===== src/rtl/lbm_pkg.sv =====
// lbm_pkg: shared definitions for the lane mapper.
//   - lbm_mode_e : per-beat mapping mode encodings
//   - lane_map() : applies a mapping mode to up to LBM_MAX_W lanes, of which
//                  only the low 'width' lanes are meaningful
package lbm_pkg;

  localparam int LBM_MAX_W   = 64;
  localparam int LBM_IDX_W   = $clog2(LBM_MAX_W);

  typedef enum logic [1:0] {
    MODE_PASS = 2'd0,
    MODE_REV  = 2'd1,
    MODE_MASK = 2'd2,
    MODE_ROTL = 2'd3
  } lbm_mode_e;

  typedef logic [LBM_MAX_W-1:0] lbm_lanes_t;

  // Lanes at or above 'width' are always returned as zero, so callers can
  // truncate the result to their own lane count.
  function automatic lbm_lanes_t lane_map(input lbm_lanes_t data,
                                          input logic [1:0] mode,
                                          input lbm_lanes_t mask,
                                          input int         width);
    lbm_lanes_t             res;
    logic [LBM_IDX_W-1:0]   w_dst;
    logic [LBM_IDX_W-1:0]   w_rev;
    logic [LBM_IDX_W-1:0]   w_rot;
    res = '0;
    for (int i = 0; i < LBM_MAX_W; i++) begin
      w_dst = LBM_IDX_W'(i);
      w_rev = LBM_IDX_W'(width - 1 - i);
      w_rot = LBM_IDX_W'((i + width - 1) % width);
      if (i < width) begin
        case (mode)
          MODE_PASS: res[w_dst] = data[w_dst];
          MODE_REV:  res[w_dst] = data[w_rev];
          MODE_MASK: res[w_dst] = data[w_dst] & mask[w_dst];
          MODE_ROTL: res[w_dst] = data[w_rot];
          default:   res[w_dst] = data[w_dst];
        endcase
      end else begin
        res[w_dst] = 1'b0;
      end
    end
    return res;
  endfunction

endpackage


===== src/rtl/lbm_sync_fifo.sv =====
// lbm_sync_fifo: DEPTH-entry synchronous FIFO with first-word-fall-through read.
// Ports:
//   clk, rst        clock, synchronous active-high reset (discards contents)
//   i_push, i_wdata write request and data (ignored when full)
//   i_pop           read request (ignored when empty)
//   o_rdata         head entry, 0 when empty
//   o_full, o_empty occupancy flags
//   o_count         number of stored entries, 0..DEPTH
module lbm_sync_fifo
  import lbm_pkg::*;
#(
  parameter int WIDTH = 8,
  parameter int DEPTH = 2
) (
  input  logic                       clk,
  input  logic                       rst,
  input  logic                       i_push,
  input  logic [WIDTH-1:0]           i_wdata,
  input  logic                       i_pop,
  output logic [WIDTH-1:0]           o_rdata,
  output logic                       o_full,
  output logic                       o_empty,
  output logic [$clog2(DEPTH):0]     o_count
);

  localparam int AW = $clog2(DEPTH);

  logic [WIDTH-1:0] r_mem [DEPTH];
  logic [AW-1:0]    r_wr_ptr;
  logic [AW-1:0]    r_rd_ptr;
  logic [AW:0]      r_count;
  logic             w_push;
  logic             w_pop;

  assign o_full  = (r_count == (AW+1)'(DEPTH));
  assign o_empty = (r_count == (AW+1)'(0));
  assign o_count = r_count;
  assign w_push  = i_push && !o_full;
  assign w_pop   = i_pop && !o_empty;
  assign o_rdata = o_empty ? {WIDTH{1'b0}} : r_mem[r_rd_ptr];

  // Storage array; contents are only visible through the empty-gated read.
  always_ff @(posedge clk) begin
    if (w_push && !rst) begin
      r_mem[r_wr_ptr] <= i_wdata;
    end
  end

  // Pointers and occupancy; pointers wrap naturally at DEPTH.
  always_ff @(posedge clk) begin
    if (rst) begin
      r_wr_ptr <= AW'(0);
      r_rd_ptr <= AW'(0);
      r_count  <= (AW+1)'(0);
    end else begin
      if (w_push) begin
        r_wr_ptr <= r_wr_ptr + AW'(1);
      end
      if (w_pop) begin
        r_rd_ptr <= r_rd_ptr + AW'(1);
      end
      case ({w_push, w_pop})
        2'b10:   r_count <= r_count + (AW+1)'(1);
        2'b01:   r_count <= r_count - (AW+1)'(1);
        default: r_count <= r_count;
      endcase
    end
  end

endmodule


===== src/rtl/lbm_lane_mapper.sv =====
// lbm_lane_mapper: maps each accepted beat (pass/reverse/mask/rotate-left)
// and buffers the result in an output FIFO; counts non-zero accepted beats.
// Ports:
//   clk, rst             clock, synchronous active-high reset
//   in_valid/in_ready    input handshake; in_data, mode, lane_en sampled on accept
//   out_valid/out_ready  output handshake; out_data is the FIFO head (0 when empty)
//   active_cnt           saturating count of accepted beats with any lane set
//   any_seen             sticky: a non-zero beat has been accepted since reset
module lbm_lane_mapper
  import lbm_pkg::*;
#(
  parameter int WIDTH = 8,
  parameter int DEPTH = 2,
  parameter int CNT_W = 16
) (
  input  logic             clk,
  input  logic             rst,
  input  logic             in_valid,
  output logic             in_ready,
  input  logic [WIDTH-1:0] in_data,
  input  logic [1:0]       mode,
  input  logic [WIDTH-1:0] lane_en,
  output logic             out_valid,
  input  logic             out_ready,
  output logic [WIDTH-1:0] out_data,
  output logic [CNT_W-1:0] active_cnt,
  output logic             any_seen
);

  localparam int CW = $clog2(DEPTH) + 1;

  logic [WIDTH-1:0] w_mapped;
  logic             w_accept;
  logic             w_full;
  logic             w_empty;
  logic [CW-1:0]    w_count;
  logic [CNT_W-1:0] r_active_cnt;
  logic             r_any_seen;

  // Occupancy and the full flag are cross-checked so a single bad flag can
  // never admit a push into a full FIFO. No pass-through when full.
  assign in_ready  = !rst && !w_full && (w_count < CW'(DEPTH));
  assign w_accept  = in_valid && in_ready;
  assign w_mapped  = WIDTH'(lane_map(LBM_MAX_W'(in_data), mode,
                                     LBM_MAX_W'(lane_en), WIDTH));
  assign out_valid = !w_empty;

  lbm_sync_fifo #(
    .WIDTH (WIDTH),
    .DEPTH (DEPTH)
  ) u_fifo (
    .clk     (clk),
    .rst     (rst),
    .i_push  (w_accept),
    .i_wdata (w_mapped),
    .i_pop   (out_ready),
    .o_rdata (out_data),
    .o_full  (w_full),
    .o_empty (w_empty),
    .o_count (w_count)
  );

  // Activity tracking uses the raw beat, before any lane masking.
  always_ff @(posedge clk) begin
    if (rst) begin
      r_active_cnt <= {CNT_W{1'b0}};
      r_any_seen   <= 1'b0;
    end else if (w_accept && (|in_data)) begin
      if (r_active_cnt != {CNT_W{1'b1}}) begin
        r_active_cnt <= r_active_cnt + CNT_W'(1);
      end else begin
        r_active_cnt <= r_active_cnt;
      end
      r_any_seen <= 1'b1;
    end else begin
      r_active_cnt <= r_active_cnt;
      r_any_seen   <= r_any_seen;
    end
  end

  assign active_cnt = r_active_cnt;
  assign any_seen   = r_any_seen;

endmodule

===== config.mk =====
export PLATFORM = asap7
export DESIGN_NAME = lbm_lane_mapper
export DESIGN_NICKNAME = d
export VERILOG_FILES = /design/src/rtl/lbm_pkg.sv /design/src/rtl/lbm_sync_fifo.sv /design/src/rtl/lbm_lane_mapper.sv
export SDC_FILE = /design/constraint.sdc
export NUM_CORES = 1
export LEC_CHECK = 0
export ABC_AREA = 0
export BUFFER_PORTS_ARGS = -buffer_cell BUFx2_ASAP7_75t_R
export CORE_UTILIZATION = 45
export CORNER = BC
export DETAILED_ROUTE_END_ITERATION = 16
export GPL_TIMING_DRIVEN = 0
export HOLD_SLACK_MARGIN = 10.0
export PLACE_DENSITY = 0.71
export REMOVE_ABC_BUFFERS = 1
export SYNTH_ARGS = -nofsm -noshare
export SYNTH_HDL_FRONTEND = slang
export SYNTH_HIERARCHICAL = 1
export SYNTH_MINIMUM_KEEP_SIZE = 0
export SYNTH_SLANG_ARGS = --single-unit

===== constraint.sdc =====
# times in ps, capacitances in fF
create_clock -name clk -period 260 [get_ports clk]
set_input_delay 13 -clock clk [delete_from_list [all_inputs] [get_ports clk]]
set_output_delay 13 -clock clk [all_outputs]
set_load 2 [all_outputs]

==> results of run 1 <==
## logic make-up (layout without fill, tap and decap cells)
logic type,after synthesis,count (layout),share of synthesized area [%]
AO/OA/AOI/OAI,64,64,20.61
XOR/XNOR,7,7,3.617
buffers and inverters,57,105,10.94
flip-flops,38,38,34.36
AND/OR/NAND/NOR,99,99,30.47
## metrics by stage
stage / instance area, um^2 / std cells / hold WS (ps) / util (%)
after global placement: 36.09 / 363 / 39.49 / 51.18
after global routing: 37.53 / 375 / 13.29 / 53.23
after floorplan: 30.78 / 253 / 7.734 / -
final: 37.53 / 375 / 14.40 / 53.23
after CTS: 37.53 / 375 / 13.00 / 53.23
after detailed placement: 36.09 / 363 / 39.84 / 51.18
## layout by cell type (no fill, tap or decap), drive strengths merged
cell	instances
OR5	1
BUF	60
NAND3	1
AO21	28
NOR2	7
DFFHQN	38
INV	45
AND4	1
OR2	8
OA21	10
NOR3	5
OR4	8
OR3	10
OA211	21
NAND2	14
AND5	2
AND3	24
XNOR2	7
AOI21	5
AND2	18
## final timing paths
path	startpoint	to	slack, ps	depth (start not counted)
worst max-delay path	u_fifo/o_count[1]	u_fifo/r_mem[1][6]	8	7
worst min-delay path	out_ready	flip-flop	14	4
worst max register to register	u_fifo/o_count[1]	u_fifo/r_mem[1][6]	8	7
worst min register to register	active_cnt[15]	active_cnt[15]	40	1
## state kept, by name (all words and copies together), names as in the netlist, named ones only
signal / count
active_cnt: 16
u_fifo/r_mem: 16
u_fifo/o_count: 2
any_seen: 1
u_fifo/r_rd_ptr: 1
u_fifo/r_wr_ptr: 1
## tightest hold or removal path, stage by stage
cell	delay, ps
BUFx2	10
BUFx2	17
AOI21x1	10
OA21x2	17
## per-layer routing
| metal | GRT usage, % | vias to the layer above | part of all wire, % |
|---|---|---|---|
| M6 | 0 | 0 | 0 |
| M2 | 13.31 | 1174 | 37 |
| M1 | - | 977 | - |
| M3 | 13.19 | 116 | 48 |
| M5 | 2.600 | 0 | 4.9 |
| M4 | 3.196 | 28 | 9.9 |
| M7 | 0 | - | 0 |
## final cells by class
type	count	area, um^2	share of cell area (%)
sequential	38	11.08	29.53
clock buffer	8	1.152	3.069
tap	62	1.808	4.817
multi-input combinational	170	17.64	47.01
timing repair buffer	52	3.791	10.10
inverter	45	2.056	5.478
## power by group through the flow
stage	Sequential [mW]	Combinational (mW)	Clock (mW)
finish	0.286	0.120	0.191
global route	0.287	0.127	0.198
CTS	0.286	0.121	0.193
detailed placement	0.295	0.119	0
global placement	0.295	0.117	0
floorplan	0.293	0.0931	0
==> metrics.md, run 1 <==
| Metric | Value |
|---|---|
| Synth Instances | `265` |
| Final ANT Viol Nets | `0` |
| Slew @ Worst Pin | `between 90 and 100 ps` |
| CTS H-tree depth | `2` |
| Share of layout cells above drive strength 1 | `between 40% and 50%` |
| CTS tree | `done` |
| Status | `complete, no violations` |
| Clock Path Buffers | `2` |
| Cell with the most instances on the worst path | `AND2x2` |
| CP top delay family | `simple AND/OR/NAND/NOR gates` |
| Synthesized cell area | `between 30 and 40 um^2` |
| Power per cell area | `about 16000 nW/um^2` |
| IO buf count | `48` |
| Die area | `roughly 110 um^2` |
| Largest net degree at the start of global routing | `19` |
| Core Area | `70.51 um^2` |
| Initial DRC Count | `40` |
| Avg Inst Size Synth | `0.1217 um^2` |
| CTS Buf Count | `5` |
| VDD IR max | `4546 uV` |
| WL M3 | `273 um` |
| CTS resizes | `0` |
| Row cnt | `31` |
| Internal | `445.6 uW` |
| Pwr Total | `596.9 uW` |
| Comb power frac | `20.1%` |
| Vias | `2295` |
| Drt wl/cell | `1.531 um` |
| Routability Congestion | `0.5316` |
| Worst path arrival time | `284 ps` |
| Leak pwr | `23.72 nW` |
| Fraction of the cycle the final worst path needs | `96.80%` |
| Largest cells by area after synthesis | `DFFHQNx1 34%, OA211x2 7.6%, AND3x1 6.5%, INVx1 5.7%, AO21x1 4.9%` |
| Vias per cell | `around 6.1` |
| Drt total wl | `roughly 570 um` |
| Routed length on M2 | `215 um` |
| Total I/O pin count | `49` |
| Final hold violations | `0` |
| Top cell type's share of synthesized area | `between 30% and 40%` |
| TNS Setup | `0 ps` |
| ANT cells | `0` |
| Final worst setup slack | `8.321 ps` |
| Final Skew | `around 3.7 ps` |
| Initial Utilization | `45.74%` |
| Vias in the first global route | `about 2200` |
| Nets | `334` |
| Max-cap violation count | `0` |
| Synthesis warning total | `33` |
| Tmin final | `251.7 ps` |
| Worst-skew pair later-pin latency | `40 ps` |
| Sequential Power Share | `47.8%` |
| First-pass GRT wire length | `951 um` |
| Sw power | `151.3 uW` |
| Worst-path cell chain | `INVx1 > AND2x2 > NOR3x2 > AND2x2 > OA211x2 > NAND2x1 > AO21x2` |
| Distinct cells, synth | `31` |
| WS Path Type | `flip-flop to flip-flop` |
| Syn-to-layout area delta | `16.37%` |
| Fmax achieved | `3.973 GHz` |
| Worst Hold Class | `primary input to flip-flop` |
| Endpoints failing setup | `0` |
| DRT Pass-1 Iters | `3` |
| Fill cell count | `378` |
| CP Max Fanout | `18` |
| Unrepaired setup endpoints after global routing | `false` |
| Top cells by count, synth | `42 x INVx1, 38 x DFFHQNx1, 24 x AND3x1, 21 x OA211x2, 18 x AO21x1` |
| Clock net sink count | `38` |
| Remaining Overflow, GRT | `0` |
| Dpl ws | `~6.5 ps` |
| Global Route Usage Sum | `under 10%` |
| CP max stage delay | `52 ps` |
| Die X | `10.47 um` |
| Count leader, synth | `INVx1` |
| M4 routed WL | `57 um` |
| Worst path bufs/invs | `1` |
| Area leader, netlist | `DFFHQNx1` |
| Crit. End Element | `flip-flop` |
| Number of synthesized register bits | `38` |
| Worst EP required | `292 ps` |
| Power share of the clock group | `32.0%` |
| Post-CTS Setup Repair Bufs | `0` |
| Crit-path slowest cell | `DFFHQNx1` |
| Sequential share of the synthesized area | `34.36%` |
| Clock Tree Root | `BUFx2` |
| Prevailing post-synth register cell | `DFFHQNx1` |
| Cts-stage hold buffer count | `4` |
| Max Slew Vio Count | `0` |
| Worst-path clk slew | `26 ps` |
| Net Sw Frac | `25.35%` |
| Die height | `about 10 um` |
| Post-DP HPWL | `440.2 um` |
| Asr flop ratio synth | `0%` |
| Critical Path Start Type | `flip-flop` |
| Relative slew slack | `69.75%` |
| Drc violations | `0` |
No activity file was read; power rests on OpenSTA's default activity.
==> inputs of run 2 (changes only) <==
--- a/config.mk
+++ b/config.mk
@@ -6,9 +6,10 @@
 export NUM_CORES = 1
 export LEC_CHECK = 0
 export ABC_AREA = 0
-export BUFFER_PORTS_ARGS = -buffer_cell BUFx2_ASAP7_75t_R
+export BUFFER_PORTS_ARGS = -buffer_cell BUFx3_ASAP7_75t_R
 export CORE_UTILIZATION = 45
 export CORNER = BC
+export CTS_CLUSTER_SIZE = 28
 export DETAILED_ROUTE_END_ITERATION = 16
 export GPL_TIMING_DRIVEN = 0
 export HOLD_SLACK_MARGIN = 10.0
==> constraint.sdc (replaced) <==
# times in ps, capacitances in fF
create_clock -name clk -period 280 [get_ports clk]
set_input_delay 14 -clock clk [delete_from_list [all_inputs] [get_ports clk]]
set_output_delay 14 -clock clk [all_outputs]
set_load 2 [all_outputs]
==> run 2 against run 1 <==
Net effect:
- global-route usage decreased by 0.12 points
- total power decreased by 15%
- highest routed layer unchanged
- die area unchanged
- sequential share of layout area decreased by 0.26 points
- sequential power decreased by 7.3%
- clock skew decreased by 0.93 ps
- critical path type unchanged
- utilization increased by 0.48 points
==> metrics.md, run 2 (synthesis gave the netlist of run 1 again) <==
| Metric | Value |
|---|---|
| Max-cap violation count | `0 (unchanged)` |
| Critical Path Start Type | `flip-flop (unchanged)` |
| Worst path bufs/invs | `1 (unchanged)` |
| Initial DRC Count | `28 (was 40)` |
| ANT cells | `0 (unchanged)` |
| Remaining Overflow, GRT | `0 (unchanged)` |
| Cell with the most instances on the worst path | `AND2x2 (unchanged)` |
| Leak pwr | `24.63 nW (was 23.72 nW)` |
| Worst-path clk slew | `25 ps (was 26 ps)` |
| Drc violations | `0 (unchanged)` |
| Vias per cell | `6.075 (was 6.120)` |
| Syn-to-layout area delta | `17.41% (was 16.37%)` |
| Largest net degree at the start of global routing | `19 (unchanged)` |
| Initial Utilization | `45.74% (unchanged)` |
| CP Max Fanout | `18 (unchanged)` |
| TNS Setup | `0 ps (unchanged)` |
| CP top delay family | `simple AND/OR/NAND/NOR gates (unchanged)` |
| Slew @ Worst Pin | `95.34 ps (was 96.80 ps)` |
| Clock Path Buffers | `2 (unchanged)` |
| Worst-skew pair later-pin latency | `38 ps (was 40 ps)` |
| Max Slew Vio Count | `0 (unchanged)` |
| CP max stage delay | `52 ps (about the same)` |
| Fmax achieved | `4.003 GHz (was 3.973 GHz)` |
| WS Path Type | `flip-flop to flip-flop (unchanged)` |
| Drt total wl | `569 um (was 574 um)` |
| Tmin final | `249.8 ps (was 251.7 ps)` |
| Clock net sink count | `38 (unchanged)` |
| Relative slew slack | `70.21% (was 69.75%)` |
| Most frequent cells in the layout | `48 x BUFx3, 42 x INVx1, 38 x DFFHQNx1 (was 57 x BUFx2, 42 x INVx1, 38 x DFFHQNx1)` |
| VDD IR max | `2890 uV (was 4546 uV)` |
| Worst EP required | `312 ps (was 292 ps)` |
| CTS tree | `done (unchanged)` |
| Die X | `10.47 um (unchanged)` |
| Routability Congestion | `0.5301 (was 0.5316)` |
| Vias in the first global route | `2260 (was 2212)` |
| Final ANT Viol Nets | `0 (unchanged)` |
| Power per cell area | `13460 nW/um^2 (was 15910 nW/um^2)` |
| Status | `complete, no violations (unchanged)` |
| Global Route Usage Sum | `6.483% (was 6.604%)` |
| Worst-path cell chain | `INVx1 > AND2x2 > NOR3x2 > AND2x2 > OA211x2 > NAND2x1 > AO21x2 (unchanged)` |
| Total I/O pin count | `49 (unchanged)` |
| Crit. End Element | `flip-flop (unchanged)` |
| Endpoints failing setup | `0 (unchanged)` |
| IO buf count | `48 (unchanged)` |
| Fill cell count | `384 (was 378)` |
| Pwr Total | `509.7 uW (was 596.9 uW)` |
| Drt wl/cell | `1.517 um (was 1.531 um)` |
| Die height | `10.47 um (unchanged)` |
| Final hold violations | `0 (unchanged)` |
| Row cnt | `31 (unchanged)` |
| Final Skew | `2.791 ps (was 3.721 ps)` |
| CTS resizes | `0 (unchanged)` |
| Worst Hold Class | `primary input to flip-flop (unchanged)` |
| Nets | `334 (unchanged)` |
| Clock Tree Root | `BUFx2 (unchanged)` |
| DRT Pass-1 Iters | `4 (was 3)` |
| Core Area | `70.51 um^2 (unchanged)` |
| Vias | `2278 (was 2295)` |
| Fraction of the cycle the final worst path needs | `89.23% (was 96.80%)` |
| Post-CTS Setup Repair Bufs | `0 (unchanged)` |
| Cts-stage hold buffer count | `3 (was 4)` |
| CTS Buf Count | `5 (unchanged)` |
| Share of layout cells above drive strength 1 | `44.09% (unchanged)` |
| Worst path arrival time | `282 ps (was 284 ps)` |
| First-pass GRT wire length | `940 um (was 951 um)` |
| Most common cell after layout, fill and taps aside | `BUFx3 (was BUFx2)` |
| Die area | `109.5 um^2 (unchanged)` |
| Unrepaired setup endpoints after global routing | `false (unchanged)` |
| CTS H-tree depth | `2 (unchanged)` |
| Crit-path slowest cell | `DFFHQNx1 (unchanged)` |
| Finished Core Util | `53.70% (was 53.23%)` |
| Post-DP HPWL | `444.8 um (was 440.2 um)` |
-- run 2: cell types whose count changed in the layout (fill, tap and decap cells not counted) --
cell	before	now
BUFx2	57	10
BUFx24	1	0
BUFx3	0	48
-- run 2: routing by layer --
| metal | up-vias | track usage, % | wire length (um) |
|---|---|---|---|
| M4 | 30 | 3.270 | 46 |
| M3 | 87 | 13.50 | 275 |
| M1 | 977 | - | - |
| M7 | - | 0 | 0 |
| M5 | 0 | 2.180 | 23 |
| M6 | 0 | 0 | 0 |
| M2 | 1184 | 12.63 | 223 |
-- run 2: cell type report --
class / instances / area [um^2] / share of cell area (%)
Tap cell: 62 / 1.808 / 4.775
Timing Repair Buffer: 52 / 4.491 / 11.86
Clock buffer: 8 / 0.7873 / 2.079
Multi-Input combinational cell: 170 / 17.64 / 46.59
Sequential cell: 38 / 11.08 / 29.26
Inverter: 45 / 2.056 / 5.429
-- run 2: tightest hold or removal path: cells and delay by family --
family | cells | cell delay, ps
AO/OA/AOI/OAI | 2 | 26
buffers and inverters | 2 | 25
-- run 2: worst paths after layout --
check,startpoint,to,slack (ps),cells past startpoint
worst max-delay path,u_fifo/o_count[1],u_fifo/r_mem[1][6],30,7
worst min register to register,active_cnt[15],active_cnt[15],41,1
worst min-delay path,out_ready,flip-flop,13,4
worst max register to register,u_fifo/o_count[1],u_fifo/r_mem[1][6],30,7
-- run 2: where the power goes --
part | total (mW) | switching, mW | internal, mW
Combinational | 0.115 | 0.0499 | 0.0655
Sequential | 0.265 | 0.0170 | 0.248
Clock | 0.129 | 0.0679 | 0.0613
-- run 2: stage by stage --
stage / hold WS (ps) / area [um^2] / setup slack [ps] / cells
4_1_cts: 10.04 / 37.79 / 31.26 / 374
5_1_grt: 11.98 / 37.86 / 21.47 / 375
6_report: 12.77 / 37.86 / 30.16 / 375
3_3_place_gp: 34.70 / 36.79 / 30.04 / 363
3_5_place_dp: 34.78 / 36.79 / 28.42 / 363
2_1_floorplan: 8.734 / 30.78 / 44.17 / 253
==> inputs of run 3 (changes only) <==
--- a/config.mk
+++ b/config.mk
@@ -5,7 +5,7 @@
 export SDC_FILE = /design/constraint.sdc
 export NUM_CORES = 1
 export LEC_CHECK = 0
-export ABC_AREA = 0
+export ABC_AREA = 1
 export BUFFER_PORTS_ARGS = -buffer_cell BUFx3_ASAP7_75t_R
 export CORE_UTILIZATION = 45
 export CORNER = BC
@@ -13,7 +13,7 @@
 export DETAILED_ROUTE_END_ITERATION = 16
 export GPL_TIMING_DRIVEN = 0
 export HOLD_SLACK_MARGIN = 10.0
-export PLACE_DENSITY = 0.71
+export PLACE_DENSITY = 0.7
 export REMOVE_ABC_BUFFERS = 1
 export SYNTH_ARGS = -nofsm -noshare
 export SYNTH_HDL_FRONTEND = slang
==> run 3 against run 2 <==
Net effect:
- synthesized cell count up 23%
- sequential power down 2%
- total power up 5.7%
- clock skew up 0.55 ps
- critical path type unchanged
- largest cell class unchanged
- via count up 15%
- non-clock buffer count up 6
- worst setup slack better by 9.6 ps
- critical path depth up 3
==> metrics.md, run 3 <==
| Metric | Value |
|---|---|
| Status | `complete, no violations (unchanged)` |
| Post-CTS Setup Repair Bufs | `0 (unchanged)` |
| Power share of the clock group | `24.1% (was 25.3%)` |
| Unrepaired setup endpoints after global routing | `false (unchanged)` |
| Sequential share of the synthesized area | `27.88% (was 34.36%)` |
| DRT Pass-1 Iters | `4 (unchanged)` |
| Clock net sink count | `38 (unchanged)` |
| CP max stage delay | `67 ps (was 52 ps)` |
| Die area | `129.9 um^2 (was 109.5 um^2)` |
| Die height | `11.40 um (was 10.47 um)` |
| Drt total wl | `662 um (was 569 um)` |
| ANT cells | `0 (unchanged)` |
| Row cnt | `34 (was 31)` |
| Cell with the most instances on the worst path | `INVx1 (was AND2x2)` |
| Drt wl/cell | `1.474 um (was 1.517 um)` |
| Prevailing post-synth register cell | `DFFHQNx1 (unchanged)` |
| Worst reg2reg startpoint | `u_fifo/o_count[0] (was u_fifo/o_count[1])` |
| Worst Hold Class | `primary input to flip-flop (unchanged)` |
| Internal | `370.2 uW (was 374.9 uW)` |
| CTS H-tree depth | `2 (unchanged)` |
| Share of layout cells above drive strength 1 | `32.81% (was 44.09%)` |
| First-pass GRT wire length | `1.102 mm (was 940 um)` |
| WHS Path Cells | `4 (unchanged)` |
| Most common cell after layout, fill and taps aside | `INVx1 (was BUFx3)` |
| CTS resizes | `0 (unchanged)` |
| CP Max Fanout | `12 (was 18)` |
| Worst-path clk slew | `26 ps (was 25 ps)` |
| Core Area | `85.76 um^2 (was 70.51 um^2)` |
| IO buf count | `48 (unchanged)` |
| Net Sw Frac | `31.31% (was 26.44%)` |
| Count leader, synth | `INVx1 (unchanged)` |
| TNS Setup | `0 ps (unchanged)` |
| Slew @ Worst Pin | `143.8 ps (was 95.34 ps)` |
| Synth Instances | `327 (was 265)` |
| Power per cell area | `11670 nW/um^2 (was 13460 nW/um^2)` |
| Worst-skew pair later-pin latency | `39 ps (was 38 ps)` |
| Hold WS | `11.77 ps (was 12.77 ps)` |
| Cts-stage hold buffer count | `9 (was 3)` |
| Nets | `402 (was 334)` |
| Drc violations | `0 (unchanged)` |
| Worst reg2reg path depth | `10 (was 7)` |
| Vias | `2627 (was 2278)` |
| Global Route Usage Sum | `6.664% (was 6.483%)` |
| Worst path arrival time | `270 ps (was 282 ps)` |
| Worst-path cell chain | `INVx6 > NOR2x1 > INVx1 > NAND3x1 > INVx1 > INVx1 > AOI21x1 > BUFx12f > NAND3x1 > NAND2x2 (was INVx1 > AND2x2 > NOR3x2 > AND2x2 > OA211x2 > NAND2x1 > AO21x2)` |
| Fmax achieved | `4.163 GHz (was 4.003 GHz)` |
| Clock Path Buffers | `2 (unchanged)` |
| R2r setup slk | `40 ps (was 30 ps)` |
| Hold Crit Start | `in_data[0] (was out_ready)` |
| Worst EP required | `310 ps (was 312 ps)` |
| Worst setup path start | `u_fifo/o_count[0] (was u_fifo/o_count[1])` |
| Most frequent cells in the layout | `51 x INVx1, 48 x NAND2x1, 48 x BUFx3 (was 48 x BUFx3, 42 x INVx1, 38 x DFFHQNx1)` |
| Number of synthesized register bits | `38 (unchanged)` |
| Crit. End Element | `flip-flop (unchanged)` |
| CTS tree | `done (unchanged)` |
| Initial Utilization | `46.34% (was 45.74%)` |
| Relative slew slack | `55.06% (was 70.21%)` |
| Finished Core Util | `53.86% (was 53.70%)` |
| Clock Tree Root | `BUFx2 (unchanged)` |
| Synthesized cell area | `39.75 um^2 (was 32.25 um^2)` |
| Largest net degree at the start of global routing | `19 (unchanged)` |
| Initial DRC Count | `44 (was 28)` |
| Die X | `11.40 um (was 10.47 um)` |
| Leak pwr | `27.75 nW (was 24.63 nW)` |
| Total I/O pin count | `49 (unchanged)` |
| Avg Inst Size Synth | `0.1215 um^2 (was 0.1217 um^2)` |
| CTS Buf Count | `5 (unchanged)` |
| Post-DP HPWL | `523.3 um (was 444.8 um)` |
| Final hold violations | `0 (unchanged)` |
| Critical Path Start Type | `flip-flop (unchanged)` |
| Final ANT Viol Nets | `0 (unchanged)` |
| R2R Path End | `u_fifo/r_mem[1][4] (was u_fifo/r_mem[1][6])` |
| Max-cap violation count | `0 (unchanged)` |
| WS Path Type | `flip-flop to flip-flop (unchanged)` |
| Area leader, netlist | `DFFHQNx1 (unchanged)` |
| Syn-to-layout area delta | `16.21% (was 17.41%)` |
| Top cells by count, synth | `51 x INVx1, 48 x NAND2x1, 41 x NOR2x1, 38 x DFFHQNx1, 31 x OAI21x1 (was 42 x INVx1, 38 x DFFHQNx1, 24 x AND3x1, 21 x OA211x2, 18 x AO21x1)` |
| Distinct cells, synth | `25 (was 31)` |
| Remaining Overflow, GRT | `0 (unchanged)` |
| Fraction of the cycle the final worst path needs | `85.79% (was 89.23%)` |
| Top cell type's share of synthesized area | `27.88% (was 34.36%)` |
| Worst path bufs/invs | `5 (was 1)` |
| Routability Congestion | `0.5448 (was 0.5301)` |
| CP top delay family | `buffers and inverters (was simple AND/OR/NAND/NOR gates)` |
| Vias per cell | `5.851 (was 6.075)` |
| VDD IR max | `2983 uV (was 2890 uV)` |
| Vias in the first global route | `2502 (was 2260)` |
| Sequential Power Share | `48.2% (was 52.0%)` |
| Tmin final | `240.2 ps (was 249.8 ps)` |
| Comb power frac | `27.6% (was 22.6%)` |
| Asr flop ratio synth | `0% (unchanged)` |
| Synthesis warning total | `33 (unchanged)` |
| Sw power | `168.7 uW (was 134.8 uW)` |
| Crit-path slowest cell | `DFFHQNx1 (unchanged)` |
| Largest cells by area after synthesis | `DFFHQNx1 28%, NAND2x1 11%, OAI21x1 9.1%, NOR2x1 9.0%, NAND3x1 8.5% (was DFFHQNx1 34%, OA211x2 7.6%, AND3x1 6.5%, INVx1 5.7%, AO21x1 4.9%)` |
| Endpoints failing setup | `0 (unchanged)` |
| Fill cell count | `509 (was 384)` |
| Final Skew | `3.339 ps (was 2.791 ps)` |
| Hold EP | `u_fifo/r_mem[1][1]` |
| Max Slew Vio Count | `0 (unchanged)` |
[run 3: changes by cell type after synthesis, moves of 9 or more]
cell / change
INVx1: +9
AO21x2: -9
OR3x1: -10
AO21x1: -15
NOR2x1: +34
OAI21x1: +31
NAND3x1: +20
NAND2x2: +11
AND3x1: -22
NAND2x1: +34
[run 3: cells by family after synthesis]
logic type / count (synthesis) / share of synthesized area [%]
AOI/OAI and AO/OA: 76 / 22.27
DFF: 38 / 27.88
xor gates and xnor gates: 5 / 2.018
and+or+nand+nor: 139 / 37.45
buffers and inverters: 69 / 10.38
[run 3: tightest hold or removal path, stage by stage]
cell	delay, ps
BUFx3	11
AO221x1	21
NAND3x1	12
NAND2x1	6
[run 3: area by class of cell]
class | instances | area, um^2 | share of cell area (%)
inverters | 57 | 2.683 | 5.808
multi-input cells | 220 | 24.54 | 53.12
clock buffers | 8 | 0.7873 | 1.705
repair buffers | 58 | 5.118 | 11.08
well taps | 68 | 1.983 | 4.293
flip-flops and latches | 38 | 11.08 | 23.99
[run 3: how the worst max path moves through the flow]
stage | slack (ps) | cells after the start | endpoint
6_report | 40 | 10 | u_fifo/r_mem[1][4]
5_1_grt | 29 | 10 | u_fifo/r_mem[1][4]
4_1_cts | 40 | 10 | u_fifo/r_mem[0][4]
3_5_place_dp | 36 | 9 | active_cnt[13]
3_3_place_gp | 16 | 9 | u_fifo/r_mem[1][4]
2_1_floorplan | 32 | 9 | u_fifo/r_mem[0][0]
[run 3: stage by stage]
| stage | instance area, um^2 | worst slack, ps | power, mW | std cells |
|---|---|---|---|---|
| global placement | 44.48 | 16.30 | 0.4128 | 431 |
| detailed placement | 44.75 | 36.16 | 0.4157 | 432 |
| floorplan | 38.30 | 31.99 | 0.3831 | 315 |
| CTS | 46.19 | 40.05 | 0.5445 | 449 |
| global route | 46.19 | 29.49 | 0.5577 | 449 |
| finish | 46.19 | 39.80 | 0.5390 | 449 |
[run 3: metal layers]
metal / part of all wire (%) / GRT usage [%] / routed length (um) / up-vias
M3: 48 / 13.15 / 316 / 80
M1: - / - / - / 1146
M6: 0 / 0 / 0 / 0
M4: 7.3 / 2.555 / 48 / 24
M7: 0 / 0 / 0 / -
M5: 3.6 / 1.921 / 24 / 0
M2: 41 / 14.81 / 273 / 1377
[run 3: power by group through the flow]
stage	Combinational, mW	Clock (mW)	Sequential (mW)
after detailed placement	0.147	0	0.269
after global routing	0.157	0.139	0.262
after CTS	0.150	0.134	0.260
final	0.149	0.130	0.260
after global placement	0.144	0	0.268
after floorplan	0.116	0	0.267
